`config.mk`:
```
export PLATFORM = ihp-sg13g2
export DESIGN_NAME = pkt_gen_ctrl_flat
export DESIGN_NICKNAME = d
export VERILOG_FILES = /design/src/rtl/pkt_gen_ctrl_if.sv /design/src/rtl/pkt_gen_ctrl.sv /design/src/flat_wrapper.sv
export SDC_FILE = /design/constraint.sdc
export NUM_CORES = 1
export LEC_CHECK = 0
export BUFFER_PORTS_ARGS = -buffer_cell sg13g2_buf_2
export CAP_MARGIN = 20
export CORE_ASPECT_RATIO = 0.7
export CORE_MARGIN = 20
export CORE_UTILIZATION = 58
export CTS_CLUSTER_DIAMETER = 40
export DETAILED_ROUTE_END_ITERATION = 6
export MAX_ROUTING_LAYER = Metal4
export PLACE_DENSITY = 0.93
export SETUP_SLACK_MARGIN = 0.5
export SLEW_MARGIN = 20
export SYNTH_ARGS = -nofsm -noshare
export SYNTH_HDL_FRONTEND = slang
export SYNTH_SLANG_ARGS = --single-unit
export TNS_END_PERCENT = 5
```
`constraint.sdc`:
```
create_clock -name clk_i -period 2.4 [get_ports clk_i]
set_clock_uncertainty 0.15 [all_clocks]
set_input_delay 0 -clock clk_i [delete_from_list [all_inputs] [get_ports clk_i]]
set_output_delay 0 -clock clk_i [all_outputs]
set_load 0.02 [all_outputs]
```
`src/rtl/pkt_gen_ctrl_if.sv`:
```
// Frame request/ack handshake between pkt_gen_ctrl (master) and the
// Ethernet frame builder (slave).
interface pkt_gen_ctrl_if;
    logic        frm_req;
    logic [15:0] frm_len;
    logic        frm_ack;
    logic        frm_done;

    modport master (
        output frm_req,
        output frm_len,
        input  frm_ack,
        input  frm_done
    );

    modport slave (
        input  frm_req,
        input  frm_len,
        output frm_ack,
        output frm_done
    );
endinterface

```
`src/rtl/pkt_gen_ctrl.sv`:
```
// pkt_gen_ctrl: frame scheduler between the SPI debug register file and the
// Ethernet frame builder. It generates per-frame requests with a fixed or
// incrementing length, enforces the inter-frame gap, counts frames and
// reports completion of count-mode runs.
// Optional feature macro: PKT_GEN_CTRL_WDOG_EN (XMIT watchdog, sticky err_o).
module pkt_gen_ctrl #(
    parameter int unsigned LEN_MIN  = 64,
    parameter int unsigned LEN_MAX  = 1518,
    parameter int unsigned IFG_MIN  = 12,
    parameter int unsigned WDOG_CYC = 4096
) (
    input  logic           clk_i,
    input  logic           rstb_i,
    input  logic           enable_i,
    input  logic           suspend_i,
    input  logic           send_mode_i,
    input  logic [31:0]    send_count_i,
    input  logic           pkt_len_mode_i,
    input  logic [15:0]    pkt_len_init_i,
    input  logic [15:0]    ifg_i,
    input  logic           total_clr_i,
    pkt_gen_ctrl_if.master frm,
    output logic           send_done_o,
    output logic [47:0]    total_cnt_o,
    output logic           busy_o,
    output logic           err_o
);

    localparam logic [15:0] LEN_MIN_C = 16'(LEN_MIN);
    localparam logic [15:0] LEN_MAX_C = 16'(LEN_MAX);
    localparam logic [15:0] IFG_MIN_C = 16'(IFG_MIN);

    typedef enum logic [2:0] {
        ST_IDLE,
        ST_REQ,
        ST_XMIT,
        ST_GAP,
        ST_DONE
    } state_t;

    state_t      state_q, state_d;

    // Run configuration, captured when a run starts
    logic        mode_q;
    logic [31:0] count_q;
    logic        len_mode_q;
    logic [15:0] init_q;
    logic [15:0] ifg_q;

    logic [15:0] len_q;
    logic [31:0] sent_q;
    logic [15:0] gap_q;
    logic [47:0] total_q;

    logic [15:0] len_init_clamp;
    logic [15:0] ifg_clamp;
    logic [31:0] sent_next;
    logic        start;
    logic        frame_done;
    logic        wdog_trip;
    logic        wdog_blk;

    assign sent_next = sent_q + 32'd1;

    // Clamp the configured length and gap into their legal ranges
    always_comb begin
        len_init_clamp = pkt_len_init_i;
        if (pkt_len_init_i < LEN_MIN_C) begin
            len_init_clamp = LEN_MIN_C;
        end else if (pkt_len_init_i > LEN_MAX_C) begin
            len_init_clamp = LEN_MAX_C;
        end
        ifg_clamp = (ifg_i < IFG_MIN_C) ? IFG_MIN_C : ifg_i;
    end

    // State register
    always_ff @(posedge clk_i or negedge rstb_i) begin
        if (!rstb_i) begin
            state_q <= ST_IDLE;
        end else begin
            state_q <= state_d;
        end
    end

    // Next-state logic and per-cycle control strobes
    always_comb begin
        state_d    = state_q;
        start      = 1'b0;
        frame_done = 1'b0;
        case (state_q)
            ST_IDLE: begin
                if (enable_i && !suspend_i && !wdog_blk) begin
                    start   = 1'b1;
                    state_d = (send_mode_i && (send_count_i == '0)) ? ST_DONE : ST_REQ;
                end
            end
            ST_REQ: begin
                if (frm.frm_ack) begin
                    state_d = ST_XMIT;
                end
            end
            ST_XMIT: begin
                if (wdog_trip) begin
                    state_d = ST_IDLE;
                end else if (frm.frm_done) begin
                    frame_done = 1'b1;
                    if (mode_q && (sent_next == count_q)) begin
                        state_d = ST_DONE;
                    end else if (!enable_i) begin
                        state_d = ST_IDLE;
                    end else begin
                        state_d = ST_GAP;
                    end
                end
            end
            ST_GAP: begin
                // Gap expiry is evaluated only at the last count; suspend
                // parks the counter there until it clears.
                if (gap_q <= 16'd1) begin
                    if (!enable_i) begin
                        state_d = ST_IDLE;
                    end else if (!suspend_i) begin
                        state_d = ST_REQ;
                    end
                end
            end
            ST_DONE: begin
                if (!enable_i) begin
                    state_d = ST_IDLE;
                end
            end
            default: state_d = ST_IDLE;
        endcase
    end

    // Run shadow registers, frame length sequence, sent and gap counters
    always_ff @(posedge clk_i or negedge rstb_i) begin
        if (!rstb_i) begin
            mode_q     <= 1'b0;
            count_q    <= '0;
            len_mode_q <= 1'b0;
            init_q     <= '0;
            ifg_q      <= '0;
            len_q      <= '0;
            sent_q     <= '0;
            gap_q      <= '0;
        end else begin
            if (start) begin
                mode_q     <= send_mode_i;
                count_q    <= send_count_i;
                len_mode_q <= pkt_len_mode_i;
                init_q     <= len_init_clamp;
                ifg_q      <= ifg_clamp;
                len_q      <= len_init_clamp;
                sent_q     <= '0;
            end
            if (frame_done) begin
                sent_q <= sent_next;
                gap_q  <= ifg_q;
                if (len_mode_q) begin
                    len_q <= (len_q == LEN_MAX_C) ? init_q : len_q + 16'd1;
                end
            end else if ((state_q == ST_GAP) && (gap_q > 16'd1)) begin
                gap_q <= gap_q - 16'd1;
            end
        end
    end

    // Total frame counter; a coincident clear takes priority over the count
    always_ff @(posedge clk_i or negedge rstb_i) begin
        if (!rstb_i) begin
            total_q <= '0;
        end else if (total_clr_i) begin
            total_q <= '0;
        end else if (frame_done) begin
            total_q <= total_q + 48'd1;
        end
    end

`ifdef PKT_GEN_CTRL_WDOG_EN
    localparam logic [31:0] WDOG_LAST = 32'(WDOG_CYC - 1);

    logic [31:0] wdog_cnt_q;
    logic        err_q;
    logic        wdog_blk_q;

    // A done pulse in the final watchdog cycle still completes the frame
    assign wdog_trip = (state_q == ST_XMIT) && !frm.frm_done && (wdog_cnt_q == WDOG_LAST);
    assign wdog_blk  = wdog_blk_q;
    assign err_o     = err_q;

    // XMIT cycle counter, sticky error and restart block until enable drops
    always_ff @(posedge clk_i or negedge rstb_i) begin
        if (!rstb_i) begin
            wdog_cnt_q <= '0;
            err_q      <= 1'b0;
            wdog_blk_q <= 1'b0;
        end else begin
            wdog_cnt_q <= (state_q == ST_XMIT) ? wdog_cnt_q + 32'd1 : '0;
            if (wdog_trip) begin
                err_q      <= 1'b1;
                wdog_blk_q <= 1'b1;
            end else if (!enable_i) begin
                wdog_blk_q <= 1'b0;
            end
        end
    end
`else
    logic wdog_unused;

    assign wdog_trip   = 1'b0;
    assign wdog_blk    = 1'b0;
    assign err_o       = 1'b0;
    assign wdog_unused = (WDOG_CYC != 0);
`endif

    assign frm.frm_req = (state_q == ST_REQ);
    assign frm.frm_len = (state_q == ST_REQ) ? len_q : '0;
    assign send_done_o = (state_q == ST_DONE);
    assign busy_o      = (state_q != ST_IDLE);
    assign total_cnt_o = total_q;

endmodule

```
`src/flat_wrapper.sv`:
```
// flat-port wrapper written by rule: the top's interface ports become plain ports
module pkt_gen_ctrl_flat 
#(
    parameter int unsigned LEN_MIN  = 64,
    parameter int unsigned LEN_MAX  = 1518,
    parameter int unsigned IFG_MIN  = 12,
    parameter int unsigned WDOG_CYC = 4096
)
  (clk_i, rstb_i, enable_i, suspend_i, send_mode_i, send_count_i, pkt_len_mode_i, pkt_len_init_i, ifg_i, total_clr_i, send_done_o, total_cnt_o, busy_o, err_o, frm_frm_req, frm_frm_len, frm_frm_ack, frm_frm_done);
  pkt_gen_ctrl_if frm_i ();
  input  logic clk_i;
  input  logic rstb_i;
  input  logic enable_i;
  input  logic suspend_i;
  input  logic send_mode_i;
  input  logic [31:0] send_count_i;
  input  logic pkt_len_mode_i;
  input  logic [15:0] pkt_len_init_i;
  input  logic [15:0] ifg_i;
  input  logic total_clr_i;
  output logic send_done_o;
  output logic [47:0] total_cnt_o;
  output logic busy_o;
  output logic err_o;
  output wire logic [$bits(frm_i.frm_req)-1:0] frm_frm_req;
  output wire logic [$bits(frm_i.frm_len)-1:0] frm_frm_len;
  input wire logic [$bits(frm_i.frm_ack)-1:0] frm_frm_ack;
  input wire logic [$bits(frm_i.frm_done)-1:0] frm_frm_done;
  assign frm_frm_req = frm_i.frm_req;
  assign frm_frm_len = frm_i.frm_len;
  assign frm_i.frm_ack = frm_frm_ack;
  assign frm_i.frm_done = frm_frm_done;
  pkt_gen_ctrl #(.LEN_MIN(LEN_MIN), .LEN_MAX(LEN_MAX), .IFG_MIN(IFG_MIN), .WDOG_CYC(WDOG_CYC)) u_core (.clk_i(clk_i), .rstb_i(rstb_i), .enable_i(enable_i), .suspend_i(suspend_i), .send_mode_i(send_mode_i), .send_count_i(send_count_i), .pkt_len_mode_i(pkt_len_mode_i), .pkt_len_init_i(pkt_len_init_i), .ifg_i(ifg_i), .total_clr_i(total_clr_i), .frm(frm_i), .send_done_o(send_done_o), .total_cnt_o(total_cnt_o), .busy_o(busy_o), .err_o(err_o));
endmodule
```
# --- Word level (Yosys, flattened, before mapping) ---
# Cells that the tools add are included.
# W data, S select, Z words.
totals:
  register_bits: 181
  in_bits: 73
  out_inout_bits: 68
op_classes:
  order_cmp: 5
  n_reduce_logical: 12
  muxes: 29
  add_sub_neg: 4
  n_eq_ne: 12
ops:
  columns: ["operator", "count"]
  rows:
  - ["$mux W16", 10]
  - ["$mux W48", 2]
  - ["$mux W32", 2]
  - ["$add A48 B1 Y48 const B", 1]
  - ["$add A32 B1 Y32 const B", 1]
  - ["$eq A32 B32 Y1", 1]
  - ["$logic_not A32 Y1", 1]
  - ["$mux W3", 9]
  - ["$add A16 B1 Y16 const B", 1]
  - ["$eq A16 B11 Y1 const B", 1]
  - ["$gt A16 B1 Y1 const B", 1]
  - ["$gt A16 B11 Y1 const B", 1]
  - ["$le A16 B1 Y1 const B", 1]
  - ["$lt A16 B4 Y1 const B", 1]
  - ["$lt A16 B7 Y1 const B", 1]
  - ["$sub A16 B1 Y16 const B", 1]
  - ["$pmux W3 S5", 1]
  - ["$eq A3 B2 Y1 const B", 2]
  - ["$ne A2 B1 Y1 const B", 3]
  - ["$reduce_and A6 Y1", 1]
  - ["$reduce_bool A2 Y1", 3]
  - ["$logic_and A1 B1 Y1", 4]
  - ["$mux W1", 4]
  - ["$ne A2 B2 Y1 const B", 2]
  - ["other kinds (7)", 7]

# --- Longest topological paths before layout ---
# Gate-level depths: netlist (run 1).
depth:
  word_depth: 7
  mapped_depth: 12

# --- Worst setup path before layout (run 1) ---
# Ideal clock, no wire load.
synth_timing:
  path_kind: "register to register"
  from: "register u_core.state_q[0]"
  to: "register u_core.total_q[43] (netlist: u_core.total_cnt_o[43])"
  path_stages_with_launch: 12
  t_required_ns: 2.128
  arrival_ns: 1.602
  synth_period_minus_slack_ns: 1.873
  setup_slack_ns: 0.527
  setup_time_ns: 0.122
  path_cell_list: "dfrbpq_1 -> buf_8 -> or2_1 -> buf_4 -> nor4_2 -> nand4_1 -> buf_2 -> nor4_2 -> and2_1 -> buf_8 -> and4_1 -> mux2_1"
synth_via:
  elab_chain_len: 3
synth_rtl:
  columns: ["element", "line", "rtl"]
  rows:
  - ["start, declared", "pkt_gen_ctrl.sv:41", "state_t state_q, state_d;"]
  - ["start signal, assigned", "pkt_gen_ctrl.sv:81", "state_q <= state_d;"]
  - ["$eq A3 B2 Y1", "pkt_gen_ctrl.sv:90", "case (state_q)"]
  - ["$mux W1", "pkt_gen_ctrl.sv:90", null]
  - ["$reduce_bool A2 Y1 (no line)", null, null]
  - ["end signal, assigned", "pkt_gen_ctrl.sv:176", "total_q <= total_q + 48'd1;"]
  - ["end, declared", "pkt_gen_ctrl.sv:53", "logic [47:0] total_q;"]
# No other way between the ends.
# A chain may end at the register's enable or synchronous reset.

# --- Worst setup path after layout (run 1) ---
layout_timing:
  from: "register u_core.sent_q[3]"
  to: "register u_core.state_q[2]"
layout_via:
  elab_chain_len: 6
layout_rtl:
  columns: ["element", "line", "rtl"]
  rows:
  - ["start, declared", "pkt_gen_ctrl.sv:51", "logic [31:0] sent_q;"]
  - ["start signal, assigned", "pkt_gen_ctrl.sv:158", "sent_q <= sent_next;"]
  - ["$add A32 B1 Y32", "pkt_gen_ctrl.sv:63", "assign sent_next = sent_q + 32'd1;"]
  - ["$eq A32 B32 Y1", "pkt_gen_ctrl.sv:107", "if (mode_q && (sent_next == count_q)) begin"]
  - ["$logic_and A1 B1 Y1", "pkt_gen_ctrl.sv:107", null]
  - ["$mux W3", "pkt_gen_ctrl.sv:107", null]
  - ["$mux W3", "pkt_gen_ctrl.sv:105", "end else if (frm.frm_done) begin"]
  - ["$pmux W3 S5", "pkt_gen_ctrl.sv:90", null]
# No other way between the ends. The select of a mux whose other input is x is not followed.

==> results.md, run 1 <==
- # IOs: 141
- Worst skew pair latency: 0.38 ns
- Die Width: 251 microns
- Slowest stage cell, crit path: or4_1
- CP Class: flop to flop
- Synth top area share: 47.8%
- Unrepaired setup endpoints after global routing: yes
- Fin. max-slew vios: 0
- Seq/Total Area, Yosys: 47.8%
- Max-fanout violation count: 1
- Mapped Area: 18000 sq um
- Setup crit end kind: flop
- Setup TNS: 0 ns
- Largest net degree at the start of global routing: 17
- Commonest non-fill, non-tap cells in the layout: dfrbpq_1 (166), buf_2 (151), o21ai_1 (120), buf_1 (116), nor2_1 (83)
- CP cell instances: nand4_1 > buf_2 > or4_1 > buf_8 > nor4_2 > buf_1 > mux2_1 > a221oi_1 > and4_2 > a21o_1
- R2R setup slack: 0.31 ns
- Starting Density: 59.8%
- Worst R2R End: u_core.state_q[2]$_DFFE_PN0P_
- Worst-path clk slew: 0.03 ns
- Setup crit end: u_core.state_q[2]$_DFFE_PN0P_
- R2R Path Start: u_core.sent_q[3]$_DFFE_PN0P_
- Fillers: 1089
- CORE AREA: 30200 sq um
- Largest family of logic cells by synthesized area: simple AND/OR/NAND/NOR gates
- GR Util All Layers: 17.4%
- Slowest stage delay, CP: 0.29 ns
- Fin util: 74.8%
- Drt wl/cell: 33.1 microns
- Share of post-route cells with drive strength above 1: 16.6%
- DR vias: 10.3k
- Tightest Hold Check Type: input port to flop
- Vias in the first global route: 9544
- Routed vias/inst: 7.17
- Pre-CTS setup slack: 0.230 ns
- Synth Instances: 1114
- Clk sinks: 176
- Predominant post-synthesis flop cell: dfrbpq_1
- TritonRoute pass-1 iters: 5
- CTS tree: done
- Htree depth: 5
- Synthesized flop and latch total: 176
- FP Rows: 38
- Initial antenna violation count: 0
- Final setup vio count: 0
- GRT Residual Overflow: 0
- Final Worst Setup Slack: 0.310 ns
- Netlist cell types: 31
- CP startpoint: u_core.sent_q[3]$_DFFE_PN0P_
- Slew HR: 82.9%
- Period minus WS final: 2.09 ns
- Pwr dens: 467 nW/um^2
- Max VDD drop: 8070 uV
- Worst EP required: 2.50 ns
- Drt drc: 0
- Compound-Gate Fraction of Synth Area: 9.85%
- Startpoint Class: flop
- Final period util: 87.1%
- Post-synthesis simple-gate area fraction: 23.4%
- Gpl congestion: 0.655
- PortBufs: 139
- # Taps: 0
- Remaining antenna violation count after routing: 0
- Avg Synthesized Cell Area: 16.2 sq um
- Syn Nets: 1187
- Max_cap viols: 0
- Synth warn: 1
- Failing checks: fanout limit
- Commonest non-fill, non-tap cell in the layout: dfrbpq_1
- Fmax: 479 MHz
- Syn-to-layout area delta: 25.2%
- Clk buf depth: 3
- Final net count: 1493
- Slew @ Worst Pin: 0.428 ns
- Overall routed net length: 47500 microns
- Ant. Diodes: 0
- Post-DP HPWL: 28800 microns
- Die area: 47000 sq um
- Die span in y: 188 microns
- Leading post-synthesis cells by cell area: dfrbpq_1 (48%), o21ai_1 (6.0%), mux2_1 (5.5%)
- Worst r2r path cells: 10
- First-pass GRT wire length: 69700 microns
- Portion of netlist area occupied by mux cells: 5.53%
- Initial DRC count: 1239
- Status: finished, violations left
- Cts bufs inserted: 49
- Power Total: 0.0106 W
- Xor/xnor share of the synthesized area: 7.08%
- P_leak: 687 nW
- Critical Path AT: 2.19 ns
- Hold WS: 0.0388 ns
- Post-synth top area cell: dfrbpq_1
- Crit Path Max Fanout: 5
- Final Hold Vio Count: 0
- CTS Root Cell: buf_8
==> layer usage <==
layer   vias to the layer above  wire length, microns  GRT usage, %
Metal5                        -                     0             -
Metal4                        0                  5940          1.51
Metal3                      914                 18500          17.7
Metal2                     4756                 23100          33.1
Metal1                     4607                     -             -
==> stage by stage <==
step,instance area [sq um],instances
global placement,19200,1248
CTS,22400,1412
detailed placement,19200,1248
global route,22600,1434
floorplan,18000,1114
finish,22600,1434
==> critical path, delay by kind of cell (launching register included) <==
kind	cells	cell delay [ns]
compound gates	2	0.23
buf+inv	3	0.36
flops	1	0.21
mux	1	0.17
simple gates	4	0.83
==> sequential cells by signal, summed over array words and instances, names as in the netlist <==
name,count
u_core.len_q,16
u_core.mode_q,1
u_core.ifg_q,16
u_core.sent_q,32
u_core.state_q,3
u_core.init_q,11
u_core.count_q,32
u_core.gap_q,16
u_core.len_mode_q,1
u_core.total_cnt_o,48
==> worst min-delay path by stage <==
stage,start,endpoint,slack (ns),cells past startpoint
2_1_floorplan,rstb_i,u_core.count_q[0]$_DFFE_PN0P_,-0.05,0
3_3_place_gp,ifg_i[3],u_core.ifg_q[3]$_DFFE_PN0P_,0.03,3
3_5_place_dp,ifg_i[3],u_core.ifg_q[3]$_DFFE_PN0P_,0.04,3
4_1_cts,ifg_i[1],u_core.ifg_q[1]$_DFFE_PN0P_,0.001,4
5_1_grt,ifg_i[11],u_core.ifg_q[11]$_DFFE_PN0P_,0.02,3
6_report,ifg_i[1],u_core.ifg_q[1]$_DFFE_PN0P_,0.04,4
==> where the power goes <==
part	internal (W)	total, W	switching, W
clock network	0.00200	0.00302	0.00102
logic	0.000948	0.00207	0.00113
registers	0.00498	0.00546	0.000479
total	0.00793	0.0106	0.00263
==> what timing repair did <==
action                                  in CTS  in global routing
hold buffers                                80                  0
setup buffers                               19                 22
endpoints found under the setup margin      22                 54
gates resized for setup                     27                  9
hold endpoints to repair                   135                  0
pin swaps                                   14                  6
==> cells by family (layout without fill, tap and decap cells) <==
family	Yosys count	after routing
AO/OA/AOI/OAI	183	183
AND/OR/NAND/NOR	453	453
flip-flops	176	176
other	1	1
multiplexers	55	55
buffers and inverters	158	478
XOR/XNOR	88	88
==> Yosys cell counts, types with 10 or more instances <==
cell type / n
buf_1: 71
nand2b_1: 21
o21ai_1: 120
xor2_1: 34
and4_1: 15
nand4_1: 35
nand2_1: 82
buf_2: 23
xnor2_1: 54
a22oi_1: 13
mux2_1: 55
or2_1: 11
a21o_1: 11
nor2_1: 83
or4_1: 14
nor3_1: 28
nand3_1: 56
dfrbpq_1: 176
a21oi_1: 29
a221oi_1: 10
nor2b_1: 17
inv_1: 60
and2_1: 32
nor4_1: 35
==> layout make-up <==
class	count	area, sq um	share of cell area (%)
Sequential cell	176	8640	38.3
Multi-Input combinational cell	779	8410	37.2
Tie cell	1	7.26	0.0321
Timing Repair Buffer	353	3610	16.0
Clock inverter	16	87.1	0.386
Inverter	60	327	1.45
Clock buffer	49	1500	6.66
Note: power is estimated with default switching activity, not from simulation.
==> inputs of run 2 (changes only) <==
- RECOVER_POWER: default -> 100
==> results.md, run 2 (synthesis gave the netlist of run 1 again) <==
- Worst r2r path cells: 10 (unchanged)
- Starting Density: 59.8% (unchanged)
- Pwr dens: 471 nW/um^2 (+0.69%)
- Syn-to-layout area delta: 24.1%
- Htree depth: 5 (unchanged)
- Max FFs per register: 48 (unchanged)
- Fin. max-slew vios: 0 (unchanged)
- First-pass GRT wire length: 69700 microns (unchanged)
- GRT Residual Overflow: 0 (unchanged)
- Routed vias/inst: 7.15 (-0.18%)
- R2R setup slack: 0.25 ns (-0.06 ns)
- Slew @ Worst Pin: 0.420 ns (-0.00849 ns)
- Crit Path Max Fanout: 5 (unchanged)
- Critical Path AT: 2.25 ns (+0.06 ns)
- Final Worst Setup Slack: 0.250 ns (-0.0599 ns)
- Status: finished, violations left
- Hold WS: 0.0417 ns (+0.00285 ns)
- Worst skew pair latency: 0.38 ns (about the same)
- P_sw: 0.00263 W (-0.10%)
- CTS Root Cell: buf_8
- Ant. Diodes: 0 (unchanged)
- Drt wl/cell: 33.1 microns (about the same)
- Initial DRC count: 1285 (+3.7%)
- CP bufs+invs: 3 (unchanged)
- Power Total: 0.0105 W (-0.17%)
- Final period util: 89.6% (+2.5 points)
- Max_cap viols: 0 (unchanged)
- Unrepaired setup endpoints after global routing: yes
- # Taps: 0 (unchanged)
- Max VDD drop: 8390 uV (+4.0%)
- Clk sinks: 176 (unchanged)
- R2R Path Start: u_core.sent_q[3]$_DFFE_PN0P_
- Worst path depth: 10 (unchanged)
- Gpl congestion: 0.655 (unchanged)
- Die area: 47000 sq um (unchanged)
- Initial antenna violation count: 0 (unchanged)
- Worst-path clk slew: 0.03 ns (about the same)
- DR vias: 10.3k (-0.18%)
- Pre-CTS setup slack: 0.230 ns (unchanged)
- PortBufs: 139 (unchanged)
- Overall routed net length: 47500 microns (about the same)
- GR Util All Layers: 17.4% (unchanged)
- Failing checks: fanout limit
- CP startpoint: u_core.sent_q[3]$_DFFE_PN0P_
- Comb pwr share: 19.5% (-0.2 points)
- Worst EP required: 2.50 ns (about the same)
- Fillers: 1141 (+4.8%)
- Fin util: 74.2% (-0.64 points)
- Commonest non-fill, non-tap cells in the layout: buf_1 (190), dfrbpq_1 (167), o21ai_1 (120), nor2_1 (83), dlygate4sd3_1 (80)
- Switching portion of total power: 24.9% (about the same)
- Largest net degree at the start of global routing: 17 (unchanged)
- Tightest Hold Check Type: input port to flop
- Remaining antenna violation count after routing: 0 (unchanged)
- CP cell instances: nand4_1 > buf_1 > or4_1 > buf_8 > nor4_2 > buf_1 > mux2_1 > a221oi_1 > and4_1 > a21o_1
- Cell Int Power: 0.00791 W (-0.19%)
- Seq pwr share: 51.8% (about the same)
- Vias in the first global route: 9544 (unchanged)
- FP Rows: 38 (unchanged)
- Setup crit end kind: flop
- Final net count: 1493 (unchanged)
- Critical path's most frequent cell: buf_1
- Final Hold Vio Count: 0 (unchanged)
- Setup crit end: u_core.state_q[2]$_DFFE_PN0P_
- Crit-path leading delay family: simple AND/OR/NAND/NOR gates
- P_leak: 686 nW (-0.11%)
- Commonest non-fill, non-tap cell in the layout: buf_1
- Worst R2R End: u_core.state_q[2]$_DFFE_PN0P_
- Max-fanout violation count: 1 (unchanged)
- Final setup vio count: 0 (unchanged)
- Startpoint Class: flop
- Slowest stage delay, CP: 0.30 ns (about the same)
- Post-DP HPWL: 28800 microns (unchanged)
- Drt drc: 0 (unchanged)
- Slew HR: 83.3% (+0.34 points)
- TritonRoute pass-1 iters: 5 (unchanged)
- Period minus WS final: 2.15 ns (+0.0599 ns)
- # IOs: 141 (unchanged)
- Slowest stage cell, crit path: or4_1
- Die span in y: 188 microns (unchanged)
- Clk buf depth: 3 (unchanged)
- Die Width: 251 microns (unchanged)
- Cts bufs inserted: 49 (unchanged)
- Setup TNS: 0 ns (unchanged)
- Fmax: 465 MHz (-2.8%)
- Min-delay src: ifg_i[1]
- CORE AREA: 30200 sq um (unchanged)
- Share of total power in the clock network: 28.7% (about the same)
- CP Class: flop to flop
- CTS tree: done
- Share of post-route cells with drive strength above 1: 11.0% (-5.6 points)
-- run 2: cell type report --
cell class | count | area [sq um] | area share, %
Clock buffer | 49 | 1500 | 6.72
Clock inverter | 16 | 87.1 | 0.389
Timing Repair Buffer | 353 | 3470 | 15.5
Tie cell | 1 | 7.26 | 0.0324
Sequential cell | 176 | 8640 | 38.6
Multi-Input combinational cell | 779 | 8360 | 37.3
Inverter | 60 | 327 | 1.46
-- run 2: stage by stage --
stage / cell area [sq um] / instances
6_report: 22400 / 1434
2_1_floorplan: 18000 / 1114
3_3_place_gp: 19200 / 1248
4_1_cts: 22400 / 1412
5_1_grt: 22400 / 1434
3_5_place_dp: 19200 / 1248
-- run 2: how the worst min path moves through the flow --
stage	to	slack [ns]	cells after the start
after floorplan	u_core.count_q[0]$_DFFE_PN0P_	-0.05	0
after global placement	u_core.ifg_q[3]$_DFFE_PN0P_	0.03	3
after detailed placement	u_core.ifg_q[3]$_DFFE_PN0P_	0.04	3
after CTS	u_core.ifg_q[1]$_DFFE_PN0P_	0.001	4
after global routing	u_core.ifg_q[11]$_DFFE_PN0P_	0.02	3
final	u_core.ifg_q[1]$_DFFE_PN0P_	0.04	4
-- run 2: power by group through the flow --
stage,clock [W],combinational (W),sequential (W)
after floorplan,0,0.00139,0.00524
after global placement,0,0.00166,0.00540
after detailed placement,0,0.00173,0.00543
after CTS,0.00298,0.00188,0.00542
after global routing,0.00316,0.00220,0.00551
final,0.00302,0.00206,0.00546
-- run 2: worst register-to-register path, stage delays in order (launching register included) --
cell and delay [ns]:
dfrbpq_1 0.23, nand4_1 0.13, buf_1 0.13, or4_1 0.30, buf_8 0.12, nor4_2 0.17, buf_1 0.13, mux2_1 0.18
a221oi_1 0.11, and4_1 0.24, a21o_1 0.14
-- run 2: what timing repair did --
action,4_1_cts,5_1_grt
endpoints found under the setup margin,22,54
gates resized for setup,27,9
pin swaps,14,6
endpoints found under the hold margin,135,0
cloned,0,0
hold buffers,80,0
setup buffers,19,22
-- run 2: metal layers --
metal / global-route usage (%) / vias up / share of wire [%] / wire [microns]
Metal3: 17.7 / 848 / 39 / 18500
Metal4: 1.51 / 0 / 12 / 5710
Metal1: - / 4612 / - / -
Metal5: - / - / 0 / 0
Metal2: 33.1 / 4799 / 49 / 23400
==> inputs of run 3 (changes only) <==
- BUFFER_PORTS_ARGS: -buffer_cell sg13g2_buf_2 -> -buffer_cell sg13g2_buf_4
- CAP_MARGIN: 20 -> default
- PLACE_DENSITY: 0.93 -> default
- PLACE_DENSITY_LB_ADDON: default -> 0.1
==> results.md, run 3 (synthesis gave the netlist of run 1 again) <==
- Status: finished, violations left
- Failing checks: fanout limit
- Gpl congestion: 0.646 (-1.3%)
- Max VDD drop: 6490 uV (-23%)
- DR vias: 9170 (-11%)
- Die area: 47000 sq um (unchanged)
- Overall routed net length: 40000 microns (-16%)
- Critical Path AT: 2.13 ns (-0.12 ns)
- Syn-to-layout area delta: 25.7%
- Startpoint Class: flop
- Die Width: 251 microns (unchanged)
- CTS tree: done
- Commonest non-fill, non-tap cells in the layout: buf_1 (198), dfrbpq_1 (167), o21ai_1 (120), nor2_1 (83), nand2_1 (79)
- Initial antenna violation count: 0 (unchanged)
- Vias in the first global route: 9274 (-2.8%)
- Starting Density: 59.8% (unchanged)
- Drt drc: 0 (unchanged)
- Htree depth: 5 (unchanged)
- Clk buf depth: 3 (unchanged)
- Cts bufs inserted: 49 (unchanged)
- Remaining antenna violation count after routing: 0 (unchanged)
- Drt wl/cell: 27.9 microns (-16%)
- Max-fanout violation count: 1 (unchanged)
- PortBufs: 139 (unchanged)
- Max FFs per register: 48 (unchanged)
- CORE AREA: 30200 sq um (unchanged)
- P_leak: 648 nW (-5.6%)
- Slowest stage delay, CP: 0.26 ns (-0.04 ns)
- DR WL Metal3: 17600 microns (-4.8%)
- # Taps: 0 (unchanged)
- Slew HR: 81.5% (-1.8 points)
- Worst EP required: 2.49 ns (about the same)
- R2R Path Start: u_core.state_q[2]$_DFFE_PN0P_
- Share of post-route cells with drive strength above 1: 10.2% (-0.82 points)
- Tightest Hold Check Type: input port to flop
- Worst-path clk slew: 0.03 ns (about the same)
- Pwr dens: 451 nW/um^2 (-4.1%)
- Wl on Metal2: 20600 microns (-12%)
- Commonest non-fill, non-tap cell in the layout: buf_1
- CTS Root Cell: buf_8
- GRT Residual Overflow: 0 (unchanged)
- Fin. max-slew vios: 0 (unchanged)
- Max_cap viols: 0 (unchanged)
- TritonRoute pass-1 iters: 7 (+2)
- Worst r2r path cells: 9 (-1)
- Setup crit end kind: flop
- CP startpoint: u_core.state_q[2]$_DFFE_PN0P_
- Fillers: 1246 (+9.2%)
- Final Hold Vio Count: 0 (unchanged)
- Setup TNS: 0 ns (unchanged)
- Clk sinks: 176 (unchanged)
- Final net count: 1491 (-0.13%)
- GR Util All Layers: 15.1% (-2.3 points)
- Largest net degree at the start of global routing: 17 (unchanged)
- Initial DRC count: 602 (-53%)
- Inst Count DP: 1256 (+0.64%)
- Final setup vio count: 0 (unchanged)
- Final Non-Filler Cells: 1432 (-0.14%)
- Ant. Diodes: 0 (unchanged)
- Fmax: 490 MHz (+5.3%)
- Min-delay src: ifg_i[0]
- Slew @ Worst Pin: 0.464 ns (+0.0441 ns)
- Crit Path Max Fanout: 8 (+3)
- # IOs: 141 (unchanged)
- Post-DP HPWL: 28800 microns (+0.18%)
- Worst skew pair latency: 0.37 ns (about the same)
- CP Class: flop to flop
- Wire length on Metal4: 1850 microns (-68%)
- Slowest stage cell, crit path: nor4_1
- DR top layer: Metal4
- Period minus WS final: 2.04 ns (-0.107 ns)
- Die span in y: 188 microns (unchanged)
- First-pass GRT wire length: 61800 microns (-11%)
- R2R setup slack: 0.36 ns (+0.11 ns)
- Routed vias/inst: 6.40 (-10%)
- Unrepaired setup endpoints after global routing: yes
- FP Rows: 38 (unchanged)
- Hold path depth: 4 (unchanged)
- CP cell instances: or2_1 > nor4_1 > nand4_1 > buf_1 > buf_1 > nor4_1 > nand2_1 > xor2_1 > nor2_1
- Final period util: 85.1% (-4.5 points)
[run 3: cell types whose count changed in the layout (fill, tap and decap cells not counted), sizes merged]
cell / before / now
dlygate4sd3: 80 / 78
[run 3: worst paths after layout]
check                                                      to
setup / recovery           u_core.total_cnt_o[47]$_DFFE_PN0P_
min in group asynchronous       u_core.count_q[1]$_DFFE_PN0P_
max in group asynchronous        u_core.gap_q[10]$_DFFE_PN0P_
hold / removal                    u_core.ifg_q[0]$_DFFE_PN0P_
hold reg to reg                   u_core.gap_q[2]$_DFFE_PN0P_
setup reg to reg           u_core.total_cnt_o[47]$_DFFE_PN0P_
[run 3: stage by stage]
| step | utilization [%] | total power, W | setup WS, ns | hold slack [ns] | area, sq um |
|---|---|---|---|---|---|
| final | 75.1 | 0.0102 | 0.358 | 0.0388 | 22700 |
| after CTS | 76.1 | 0.0103 | 0.437 | 0.00648 | 23000 |
| after floorplan | - | 0.00663 | 0.527 | -0.0544 | 18000 |
| after global routing | 75.1 | 0.0106 | 0.189 | 0.0269 | 22700 |
| after detailed placement | 66.2 | 0.00721 | 0.233 | 0.0182 | 20000 |
| after global placement | 66.2 | 0.00717 | 0.317 | 0.0187 | 20000 |
[run 3: power breakdown]
| group | total, W | internal [W] | switching [W] |
|---|---|---|---|
| registers | 0.00540 | 0.00498 | 0.000423 |
| logic | 0.00187 | 0.000931 | 0.000939 |
| clock network | 0.00296 | 0.00200 | 0.000967 |
[run 3: cell type report]
| type | instances | area [sq um] | area share [%] |
|---|---|---|---|
| inverters | 60 | 327 | 1.44 |
| repair buffers | 351 | 3790 | 16.7 |
| tie cells | 1 | 7.26 | 0.0320 |
| multi-input cells | 779 | 8330 | 36.7 |
| flip-flops and latches | 176 | 8640 | 38.1 |
| clock buffers | 49 | 1500 | 6.63 |
| clock inverters | 16 | 87.1 | 0.384 |
[run 3: critical path: cells and delay by family, from the launching register on]
kind,cells,cell delay (ns)
simple gates,6,1.11
buf+inv,2,0.30
flops,1,0.24
xor+xnor,1,0.11
[run 3: what timing repair did]
action / 4_1_cts / 5_1_grt
setup buffers: 7 / 26
gates resized for setup: 13 / 21
pin swaps: 6 / 12
hold buffers: 77 / 1
hold endpoints to repair: 133 / 1
endpoints found under the setup margin: 22 / 60
[run 3: per-layer routing]
metal	track usage, %	vias to the layer above
Metal5	-	-
Metal3	17.6	318
Metal4	0.210	0
Metal1	-	4605
Metal2	26.9	4247
